[src/rtl/imem_loader_if.sv]
// Byte-stream input and instruction-memory write port of the program loader.
// The master modport is the loader's view; slave is the stream source / memory side.
interface imem_loader_if #(
  parameter int ADDR_WIDTH = 8
);
  logic [7:0]            byteIn;
  logic                  byteValid;
  logic                  byteReady;
  logic                  imemWe;
  logic [ADDR_WIDTH-1:0] imemAddr;
  logic [31:0]           imemWdata;

  modport master (
    input  byteIn, byteValid,
    output byteReady, imemWe, imemAddr, imemWdata
  );

  modport slave (
    output byteIn, byteValid,
    input  byteReady, imemWe, imemAddr, imemWdata
  );
endinterface

[src/rtl/imem_loader.sv]
// Program loader: byte stream -> little-endian words -> instruction memory, holding the CPU until done.
// Optional trailing XOR checksum byte is enabled by defining IMEM_LOADER_CHECKSUM_EN.
module imem_loader #(
  parameter int ADDR_WIDTH = 8
) (
  input  logic                clock,
  input  logic                reset,
  input  logic                start,
  imem_loader_if.master       bus,
  output logic                cpuHold,
  output logic                busy,
  output logic                done,
  output logic                error,
  output logic [15:0]         wordCount
);

  typedef enum logic [2:0] {
    IDLE   = 3'd0,
    HDR_LO = 3'd1,
    HDR_HI = 3'd2,
    DATA   = 3'd3,
`ifdef IMEM_LOADER_CHECKSUM_EN
    CHECK  = 3'd4,
`endif
    DONE   = 3'd5,
    ERR    = 3'd6
  } state_t;

`ifdef IMEM_LOADER_CHECKSUM_EN
  localparam state_t AFTER_PAYLOAD = CHECK;
`else
  localparam state_t AFTER_PAYLOAD = DONE;
`endif

  localparam logic [16:0] CAPACITY = 17'd1 << ADDR_WIDTH;

  state_t                state_r, state_nx;
  logic [7:0]            count_lo_r;
  logic [15:0]           count_r;
  logic [15:0]           word_cnt_r;
  logic [1:0]            byte_idx_r;
  logic [23:0]           asm_r;
  logic [ADDR_WIDTH-1:0] addr_r;
  logic [31:0]           wdata_r;
  logic                  we_r;
  logic                  ready_r, busy_r, hold_r, done_r, error_r;
`ifdef IMEM_LOADER_CHECKSUM_EN
  logic [7:0]            csum_r;
`endif

  logic                  accept_s;
  logic                  start_load_s;
  logic                  active_nx_s;
  logic [15:0]           hdr_count_s;

  assign accept_s     = bus.byteValid && ready_r;
  assign start_load_s = start && ((state_r == IDLE) || (state_r == DONE) || (state_r == ERR));
  assign hdr_count_s  = {bus.byteIn, count_lo_r};

  // State register
  always_ff @(posedge clock) begin
    if (!reset) begin
      state_r <= IDLE;
    end else begin
      state_r <= state_nx;
    end
  end

  // Next-state logic; every transition out of a streaming state happens on an accepted byte
  always_comb begin
    state_nx    = state_r;
    active_nx_s = 1'b0;
    case (state_r)
      IDLE, DONE, ERR: begin
        if (start_load_s) state_nx = HDR_LO;
        else              state_nx = state_r;
      end
      HDR_LO: begin
        if (accept_s) state_nx = HDR_HI;
        else          state_nx = state_r;
      end
      HDR_HI: begin
        if (!accept_s)                          state_nx = state_r;
        else if ({1'b0, hdr_count_s} > CAPACITY) state_nx = ERR;
        else if (hdr_count_s == 16'd0)          state_nx = AFTER_PAYLOAD;
        else                                    state_nx = DATA;
      end
      DATA: begin
        if (accept_s && (byte_idx_r == 2'd3) && ((word_cnt_r + 16'd1) == count_r))
          state_nx = AFTER_PAYLOAD;
        else
          state_nx = state_r;
      end
`ifdef IMEM_LOADER_CHECKSUM_EN
      CHECK: begin
        if (!accept_s)                   state_nx = state_r;
        else if (bus.byteIn == csum_r)   state_nx = DONE;
        else                             state_nx = ERR;
      end
`endif
      default: state_nx = IDLE;
    endcase
    case (state_nx)
      HDR_LO, HDR_HI, DATA: active_nx_s = 1'b1;
`ifdef IMEM_LOADER_CHECKSUM_EN
      CHECK:                active_nx_s = 1'b1;
`endif
      default:              active_nx_s = 1'b0;
    endcase
  end

  // Datapath: header capture, word assembly, write port and registered status outputs
  always_ff @(posedge clock) begin
    if (!reset) begin
      count_lo_r <= 8'd0;
      count_r    <= 16'd0;
      word_cnt_r <= 16'd0;
      byte_idx_r <= 2'd0;
      asm_r      <= 24'd0;
      addr_r     <= '0;
      wdata_r    <= 32'd0;
      we_r       <= 1'b0;
      ready_r    <= 1'b0;
      busy_r     <= 1'b0;
      hold_r     <= 1'b1;
      done_r     <= 1'b0;
      error_r    <= 1'b0;
`ifdef IMEM_LOADER_CHECKSUM_EN
      csum_r     <= 8'd0;
`endif
    end else begin
      we_r <= 1'b0;
      // Address advances once the pulse has presented it to the memory
      if (we_r) addr_r <= addr_r + ADDR_WIDTH'(1);
      if (start_load_s) begin
        done_r     <= 1'b0;
        error_r    <= 1'b0;
        word_cnt_r <= 16'd0;
        addr_r     <= '0;
        byte_idx_r <= 2'd0;
`ifdef IMEM_LOADER_CHECKSUM_EN
        csum_r     <= 8'd0;
`endif
      end
      if (accept_s && (state_r == HDR_LO)) count_lo_r <= bus.byteIn;
      if (accept_s && (state_r == HDR_HI)) count_r    <= hdr_count_s;
      if (accept_s && (state_r == DATA)) begin
        byte_idx_r <= byte_idx_r + 2'd1;
`ifdef IMEM_LOADER_CHECKSUM_EN
        csum_r     <= csum_r ^ bus.byteIn;
`endif
        case (byte_idx_r)
          2'd0:    asm_r[7:0]   <= bus.byteIn;
          2'd1:    asm_r[15:8]  <= bus.byteIn;
          2'd2:    asm_r[23:16] <= bus.byteIn;
          default: begin
            wdata_r    <= {bus.byteIn, asm_r};
            we_r       <= 1'b1;
            word_cnt_r <= word_cnt_r + 16'd1;
          end
        endcase
      end
      if (state_nx == DONE) done_r  <= 1'b1;
      if (state_nx == ERR)  error_r <= 1'b1;
      ready_r <= active_nx_s;
      busy_r  <= active_nx_s;
      hold_r  <= (state_nx != DONE);
    end
  end

  assign bus.byteReady = ready_r;
  assign bus.imemWe    = we_r;
  assign bus.imemAddr  = addr_r;
  assign bus.imemWdata = wdata_r;
  assign cpuHold       = hold_r;
  assign busy          = busy_r;
  assign done          = done_r;
  assign error         = error_r;
  assign wordCount     = word_cnt_r;

endmodule

[src/flat_wrapper.sv]
// flat-port wrapper written by rule: the top's interface ports become plain ports
module imem_loader_flat 
#(
  parameter int ADDR_WIDTH = 8
)
  (clock, reset, start, cpuHold, busy, done, error, wordCount, bus_byteIn, bus_byteValid, bus_byteReady, bus_imemWe, bus_imemAddr, bus_imemWdata);
  imem_loader_if #(.ADDR_WIDTH(ADDR_WIDTH)) bus_i ();
  input  logic clock;
  input  logic reset;
  input  logic start;
  output logic cpuHold;
  output logic busy;
  output logic done;
  output logic error;
  output logic [15:0] wordCount;
  input wire logic [$bits(bus_i.byteIn)-1:0] bus_byteIn;
  input wire logic [$bits(bus_i.byteValid)-1:0] bus_byteValid;
  output wire logic [$bits(bus_i.byteReady)-1:0] bus_byteReady;
  output wire logic [$bits(bus_i.imemWe)-1:0] bus_imemWe;
  output wire logic [$bits(bus_i.imemAddr)-1:0] bus_imemAddr;
  output wire logic [$bits(bus_i.imemWdata)-1:0] bus_imemWdata;
  assign bus_i.byteIn = bus_byteIn;
  assign bus_i.byteValid = bus_byteValid;
  assign bus_byteReady = bus_i.byteReady;
  assign bus_imemWe = bus_i.imemWe;
  assign bus_imemAddr = bus_i.imemAddr;
  assign bus_imemWdata = bus_i.imemWdata;
  imem_loader #(.ADDR_WIDTH(ADDR_WIDTH)) u_core (.clock(clock), .reset(reset), .start(start), .bus(bus_i), .cpuHold(cpuHold), .busy(busy), .done(done), .error(error), .wordCount(wordCount));
endmodule
[config.mk]
export PLATFORM = asap7
export DESIGN_NAME = imem_loader_flat
export DESIGN_NICKNAME = d
export VERILOG_FILES = /design/src/rtl/imem_loader_if.sv /design/src/rtl/imem_loader.sv /design/src/flat_wrapper.sv
export SDC_FILE = /design/constraint.sdc
export NUM_CORES = 1
export LEC_CHECK = 0
export BUFFER_PORTS_ARGS = -buffer_cell BUFx2_ASAP7_75t_R
export CAP_MARGIN = 20
export CORE_UTILIZATION = 50
export CORNER = BC
export DETAILED_ROUTE_END_ITERATION = 10
export PLACE_DENSITY = 0.81
export SLEW_MARGIN = 10
export SYNTH_ARGS = -nofsm -noshare
export SYNTH_HDL_FRONTEND = slang
export SYNTH_SLANG_ARGS = --single-unit
export TNS_END_PERCENT = 30
[constraint.sdc]
# times in ps, capacitances in fF
create_clock -name clock -period 600 [get_ports clock]
set_input_delay 0 -clock clock [delete_from_list [all_inputs] [get_ports clock]]
set_output_delay 0 -clock clock [all_outputs]
set_load 1 [all_outputs]
## Word level (Yosys, flattened, before mapping)

Cells that the tools add are included.

- Flip-flop bits (word level): 114
- Input bits: 12
- Output and inout bits: 62
- Logic and storage cells: 77

- $add $sub $neg: 3
- $lt $le $gt $ge: 1
- Eq/ne operators: 15
- Multiplexer cells: 17
- Bitwise operators: 2
- Reduce and logical (&&, ||, !) cells: 24

Operators by type and width:

| operator | count |
|---|---|
| 2-to-1 mux 16 bit | 3 |
| 2-to-1 mux 3 bit | 6 |
| adder 16 x 1 -> 16 bit (second input constant) | 1 |
| equality test 16 bit | 1 |
| > comparator 16 x 9 -> 1 bit (second input constant) | 1 |
| logical NOT 16 bit | 1 |
| equality test 3 x 2 -> 1 bit (second input constant) | 4 |
| equality test 3 bit (second input constant) | 4 |
| one-hot mux 3 bit (4 select lines) | 1 |
| AND reduction 2 bit | 5 |
| OR reduction 3 bit | 3 |
| adder 8 x 1 -> 8 bit (second input constant) | 1 |
| logical AND 1 bit | 7 |
| equality test 3 x 1 -> 1 bit (second input constant) | 2 |
| nonzero test 2 bit | 3 |
| 2-to-1 mux 1 bit | 5 |
| equality test 2 bit (second input constant) | 2 |
| 2-to-1 mux 2 bit | 2 |
| logical NOT 3 bit | 1 |
| inequality test 3 bit (second input constant) | 1 |
| adder 2 x 1 -> 2 bit (second input constant) | 1 |
| equality test 2 x 1 -> 1 bit (second input constant) | 1 |
| logical NOT 2 bit | 1 |
| logical OR 1 bit | 2 |
| 2 further kinds | 3 |

## Depth between registers and ports, before layout

- Depth after elaboration: 9
- Depth in mapped cells: 9
- Mapped depth without buffers: 7

## Worst setup path before layout

Ideal clock, no wire load.

- Path type: register to register
- From: register u_core.word_cnt_r[2] (netlist: u_core.wordCount[2])
- To: register u_core.done_r (netlist: u_core.done)
- Library setup time: 15.3 ps
- Data arrival time: 262.6 ps
- Required time: 584.7 ps
- Slack: 322.1 ps
- Stages on the path, launching flop included: 9
- Buffers on the path: 1
- Period minus slack after synthesis: 277.9 ps
- Cell sequence: DFFHQNx1 OR5x1 BUFx6f OR4x2 OR4x1 OA211x2 OR5x1 NAND2x2 AO32x2

- Longest elaborated chain between the ends: 7
- Elaborated cells between the ends (all ways): 8
- Those cells by class: 1 x add/sub; 2 x eq/ne; 3 x mux; 2 x reduce/logical

RTL lines:

| item | RTL line | text |
|---|---|---|
| start: declaration | imem_loader.sv:40 | `logic [15:0] word_cnt_r;` |
| start signal: assignment | imem_loader.sv:159 | `word_cnt_r <= word_cnt_r + 16'd1;` |
| adder 16 x 1 -> 16 bit (*) | imem_loader.sv:89 | `if (accept_s && (byte_idx_r == 2'd3) && ((word_cnt_r + 16'd1) == count_r))` |
| equality test 16 bit (*) | imem_loader.sv:89 |  |
| logical AND 1 bit (*) | imem_loader.sv:89 |  |
| 2-to-1 mux 3 bit (*) | imem_loader.sv:89 |  |
| one-hot mux 3 bit (4 select lines) (*) | imem_loader.sv:73 | `case (state_r)` |
| equality test 3 bit (*) | imem_loader.sv:163 | `if (state_nx == DONE) done_r <= 1'b1;` |
| 2-to-1 mux 1 bit / nonzero test 2 bit (equally long branches) | - |  |
| end signal: assignment | imem_loader.sv:126 | `done_r <= 1'b0;` |
| end signal: assignment | imem_loader.sv:136 | `done_r <= 1'b0;` |
| end signal: assignment | imem_loader.sv:163 |  |
| end: declaration | imem_loader.sv:46 | `logic ready_r, busy_r, hold_r, done_r, error_r;` |

Every way passes the cells marked *; elsewhere a longest branch is shown, timed or not.
A chain may end at the register's enable or synchronous reset.

## Final worst setup path

- From: register u_core.state_r[2]
- To: register u_core.wdata_r[27] (netlist: u_core.bus.imemWdata[27])

- Longest elaborated chain between the ends: 3

RTL lines:

| item | RTL line | text |
|---|---|---|
| start: declaration | imem_loader.sv:37 | `state_t state_r, state_nx;` |
| start signal: assignment | imem_loader.sv:65 | `state_r <= state_nx;` |
| equality test 3 x 2 -> 1 bit | imem_loader.sv:147 | `if (accept_s && (state_r == DATA)) begin` |
| logical AND 1 bit | imem_loader.sv:147 |  |
| AND reduction 2 bit (no line) | - |  |
| end signal: assignment | imem_loader.sv:157 | `wdata_r <= {bus.byteIn, asm_r};` |
| end: declaration | imem_loader.sv:44 | `logic [31:0] wdata_r;` |

Every way passes these cells.

==> summary.md <==
| Metric | Value |
|---|---|
| # rows | 45 |
| Routed len/inst | 1.94 µm |
| Die extent in x | 14.5 µm |
| Pwr Density | 7140 mW/mm² |
| Count of cell types in the netlist | 38 |
| Part of the cycle the worst path needs | 0.512 |
| Gr ovfl total | 0 |
| F_max | 3.26 GHz |
| Worst EP required | 649 ps |
| Normalized max-slew margin | 0.310 |
| Clock latency on the worst-skew pair | 61 ps |
| Iteration-0 DRC Markers | 120 |
| CTS buffer count | 17 |
| Vias in the first global route | 5195 |
| GR Util All Layers | 0.0902 |
| Initial Util | 0.515 |
| Share of cells above drive strength 1 | 0.417 |
| Die Ht | 14.5 µm |
| Worst-path clk slew | 10 ps |
| Cell Area, Placed | 82.9 µm² |
| CP Class | flop to flop |
| Worst-margin pin slew | 221 ps |
| Final slew viol count | 0 |
| Cell area after synthesis | 77.8 µm² |
| FF+latch count, synth | 114 |
| DIE AREA | 209 µm² |
| CTS tree | done |
| Post-synth top flop | DFFHQNx1 |
| Number of detailed-route iterations in the first pass | 4 |
| Post-Syn Instances | 594 |
| Post-route ant nets | 0 |
| Async S/R FF share, synth | 0 |
| Final setup viols | 0 |
| P&R area growth vs syn | 15.9% |
| Hold crit path type | primary input to flop |
| Final RePlAce weighted congestion | 0.572 |
| Largest net degree at the start of global routing | 95 |
| Clock sink count | 114 |
| Syn_nets | 606 |
| # DRC | 0 |
| Run status | finished, final reports clean |
| Port buffer count | 73 |
| Final hold violations | 0 |
| Diode count | 0 |
| Pleak | 0.0613 µW |
| Detailed-route wire length | 1520 µm |
| Final net count | 695 |
| Final instance area | 90.1 µm² |
| Worst Path Arrival | 356 ps |
| Yosys Warn Count | 1 |
| Core region area | 151 µm² |
| Clock Path Buffers | 2 |
| Clock root buffer | BUFx4 |
| VDD IR max | 2220 µV |
| Fin crit period | 307 ps |
| H-tree levels | 4 |
| Critical path capture point type | flop |
| Commonest non-fill, non-tap cell in the layout | DFFHQNx1 |
| Fillers | 745 |
| First-pass GRT wire length | 2440 µm |
| CP max FO | 65 |
| Mean Syn Cell Area | 0.131 µm² |
| Most frequent cells in the layout | DFFHQNx1 (114), BUFx2 (109), NAND2x1 (94) |
| Max-Cap Viols | 0 |
| Seq/Total Area, Yosys | 0.428 |
| Vias | 5508 |
| Via density | 7.05 |
| Core Util, Final | 0.597 |
| Clock skew | 3.31 ps |
| Num ports | 74 |
| Setup tns final | 0 ps |
| Crit path launch type | flop |
| RSZ-0062 raised after global routing | false |
| Detail Placement HPWL | 1010 µm |
sequential cells by signal (all words and copies together) (netlist names):
name	flops
u_core.done	1
u_core.bus.imemWe	1
u_core.cpuHold	1
u_core.count_lo_r	8
u_core.asm_r	24
u_core.error	1
u_core.bus.byteReady	1
u_core.bus.imemWdata	32
u_core.state_r	3
u_core.byte_idx_r	2
u_core.wordCount	16
u_core.count_r	16
u_core.bus.imemAddr	8
cell usage after synthesis (9+ instances only):
library cell    n  area, µm²
OR2x2          15       1.31
AND2x2          9      0.787
OA21x2         10       1.02
XNOR2x2        15       2.41
BUFx2          34       2.48
NAND2x1        94       8.22
AND3x1         20       1.75
INVx1          81       3.54
AO21x1         19       1.66
DFFHQNx1      114       33.2
OA211x2        84       9.80
NOR2x1         13       1.14
OR3x1          18       1.57
OR4x1          14       1.43
AOI21x1         9       1.05
XOR2x2         10       1.60
final timing paths:
| kind | startpoint | end | slack (ps) | cells after the start |
|---|---|---|---|---|
| worst min register to register | u_core.error$_SDFFE_PN0P_ | u_core.error$_SDFFE_PN0P_ | 48 | 2 |
| worst max register to register | u_core.state_r[2]$_SDFF_PN0_ | u_core.bus.imemWdata[27]$_SDFFE_PN0P_ | 293 | 5 |
| worst min-delay path | bus_byteValid | u_core.byte_idx_r[0]$_SDFFE_PN0P_ | 2 | 6 |
| worst max-delay path | u_core.state_r[2]$_SDFF_PN0_ | u_core.bus.imemWdata[27]$_SDFFE_PN0P_ | 293 | 5 |
cell type report:
cell class	instances	area (µm²)	area share
clock buffer	23	4.37	0.0485
clock inverter	4	0.292	0.00324
multi-input combinational	361	38.2	0.424
sequential	114	33.2	0.369
tap	90	2.62	0.0291
inverter	81	3.54	0.0393
timing repair buffer	108	7.87	0.0874
power by group:
part	switching [µW]	total (µW)	internal (µW)	leakage, µW
Sequential	2.33	293	291	0.0188
Combinational	18.2	32.0	13.7	0.0382
Clock	115	319	204	0.00431
Total	135	644	508	0.0613
critical path, cell delays in order, from the launching register on:
cell and delay (ps):
DFFHQNx1 51, INVx1 16, OR3x1 39, INVx1 17, AND5x2 97, OA211x2 41
per-stage QoR:
step	hold slack [ps]	power (µW)	setup WS, ps	std cells
finish	1.68	644	293	781
floorplan	11.1	323	322	594
CTS	0.390	646	300	781
global placement	32.0	328	300	719
detailed placement	32.2	329	297	719
global route	0.874	657	286	781
cell families after synthesis:
family          share of synthesized area
compound gates                      0.198
flops                               0.428
buf+inv                            0.0838
fa+ha+maj                         0.00169
simple gates                        0.233
xor+xnor                           0.0561
per-layer routing:
layer | up-vias | GRT usage | wire length (µm)
M5 | 0 | 0.0334 | 57
M7 | - | 0 | 0
M2 | 2918 | 0.198 | 550
M6 | 0 | 0 | 0
M4 | 70 | 0.0272 | 167
M3 | 346 | 0.182 | 742
M1 | 2174 | - | -
repair_timing:
action                    CTS  global route
hold endpoints to repair   57             0
hold buffers               35             0
setup buffers               0             0
resized for setup           0             0
Power figures use the tool's default switching activity.
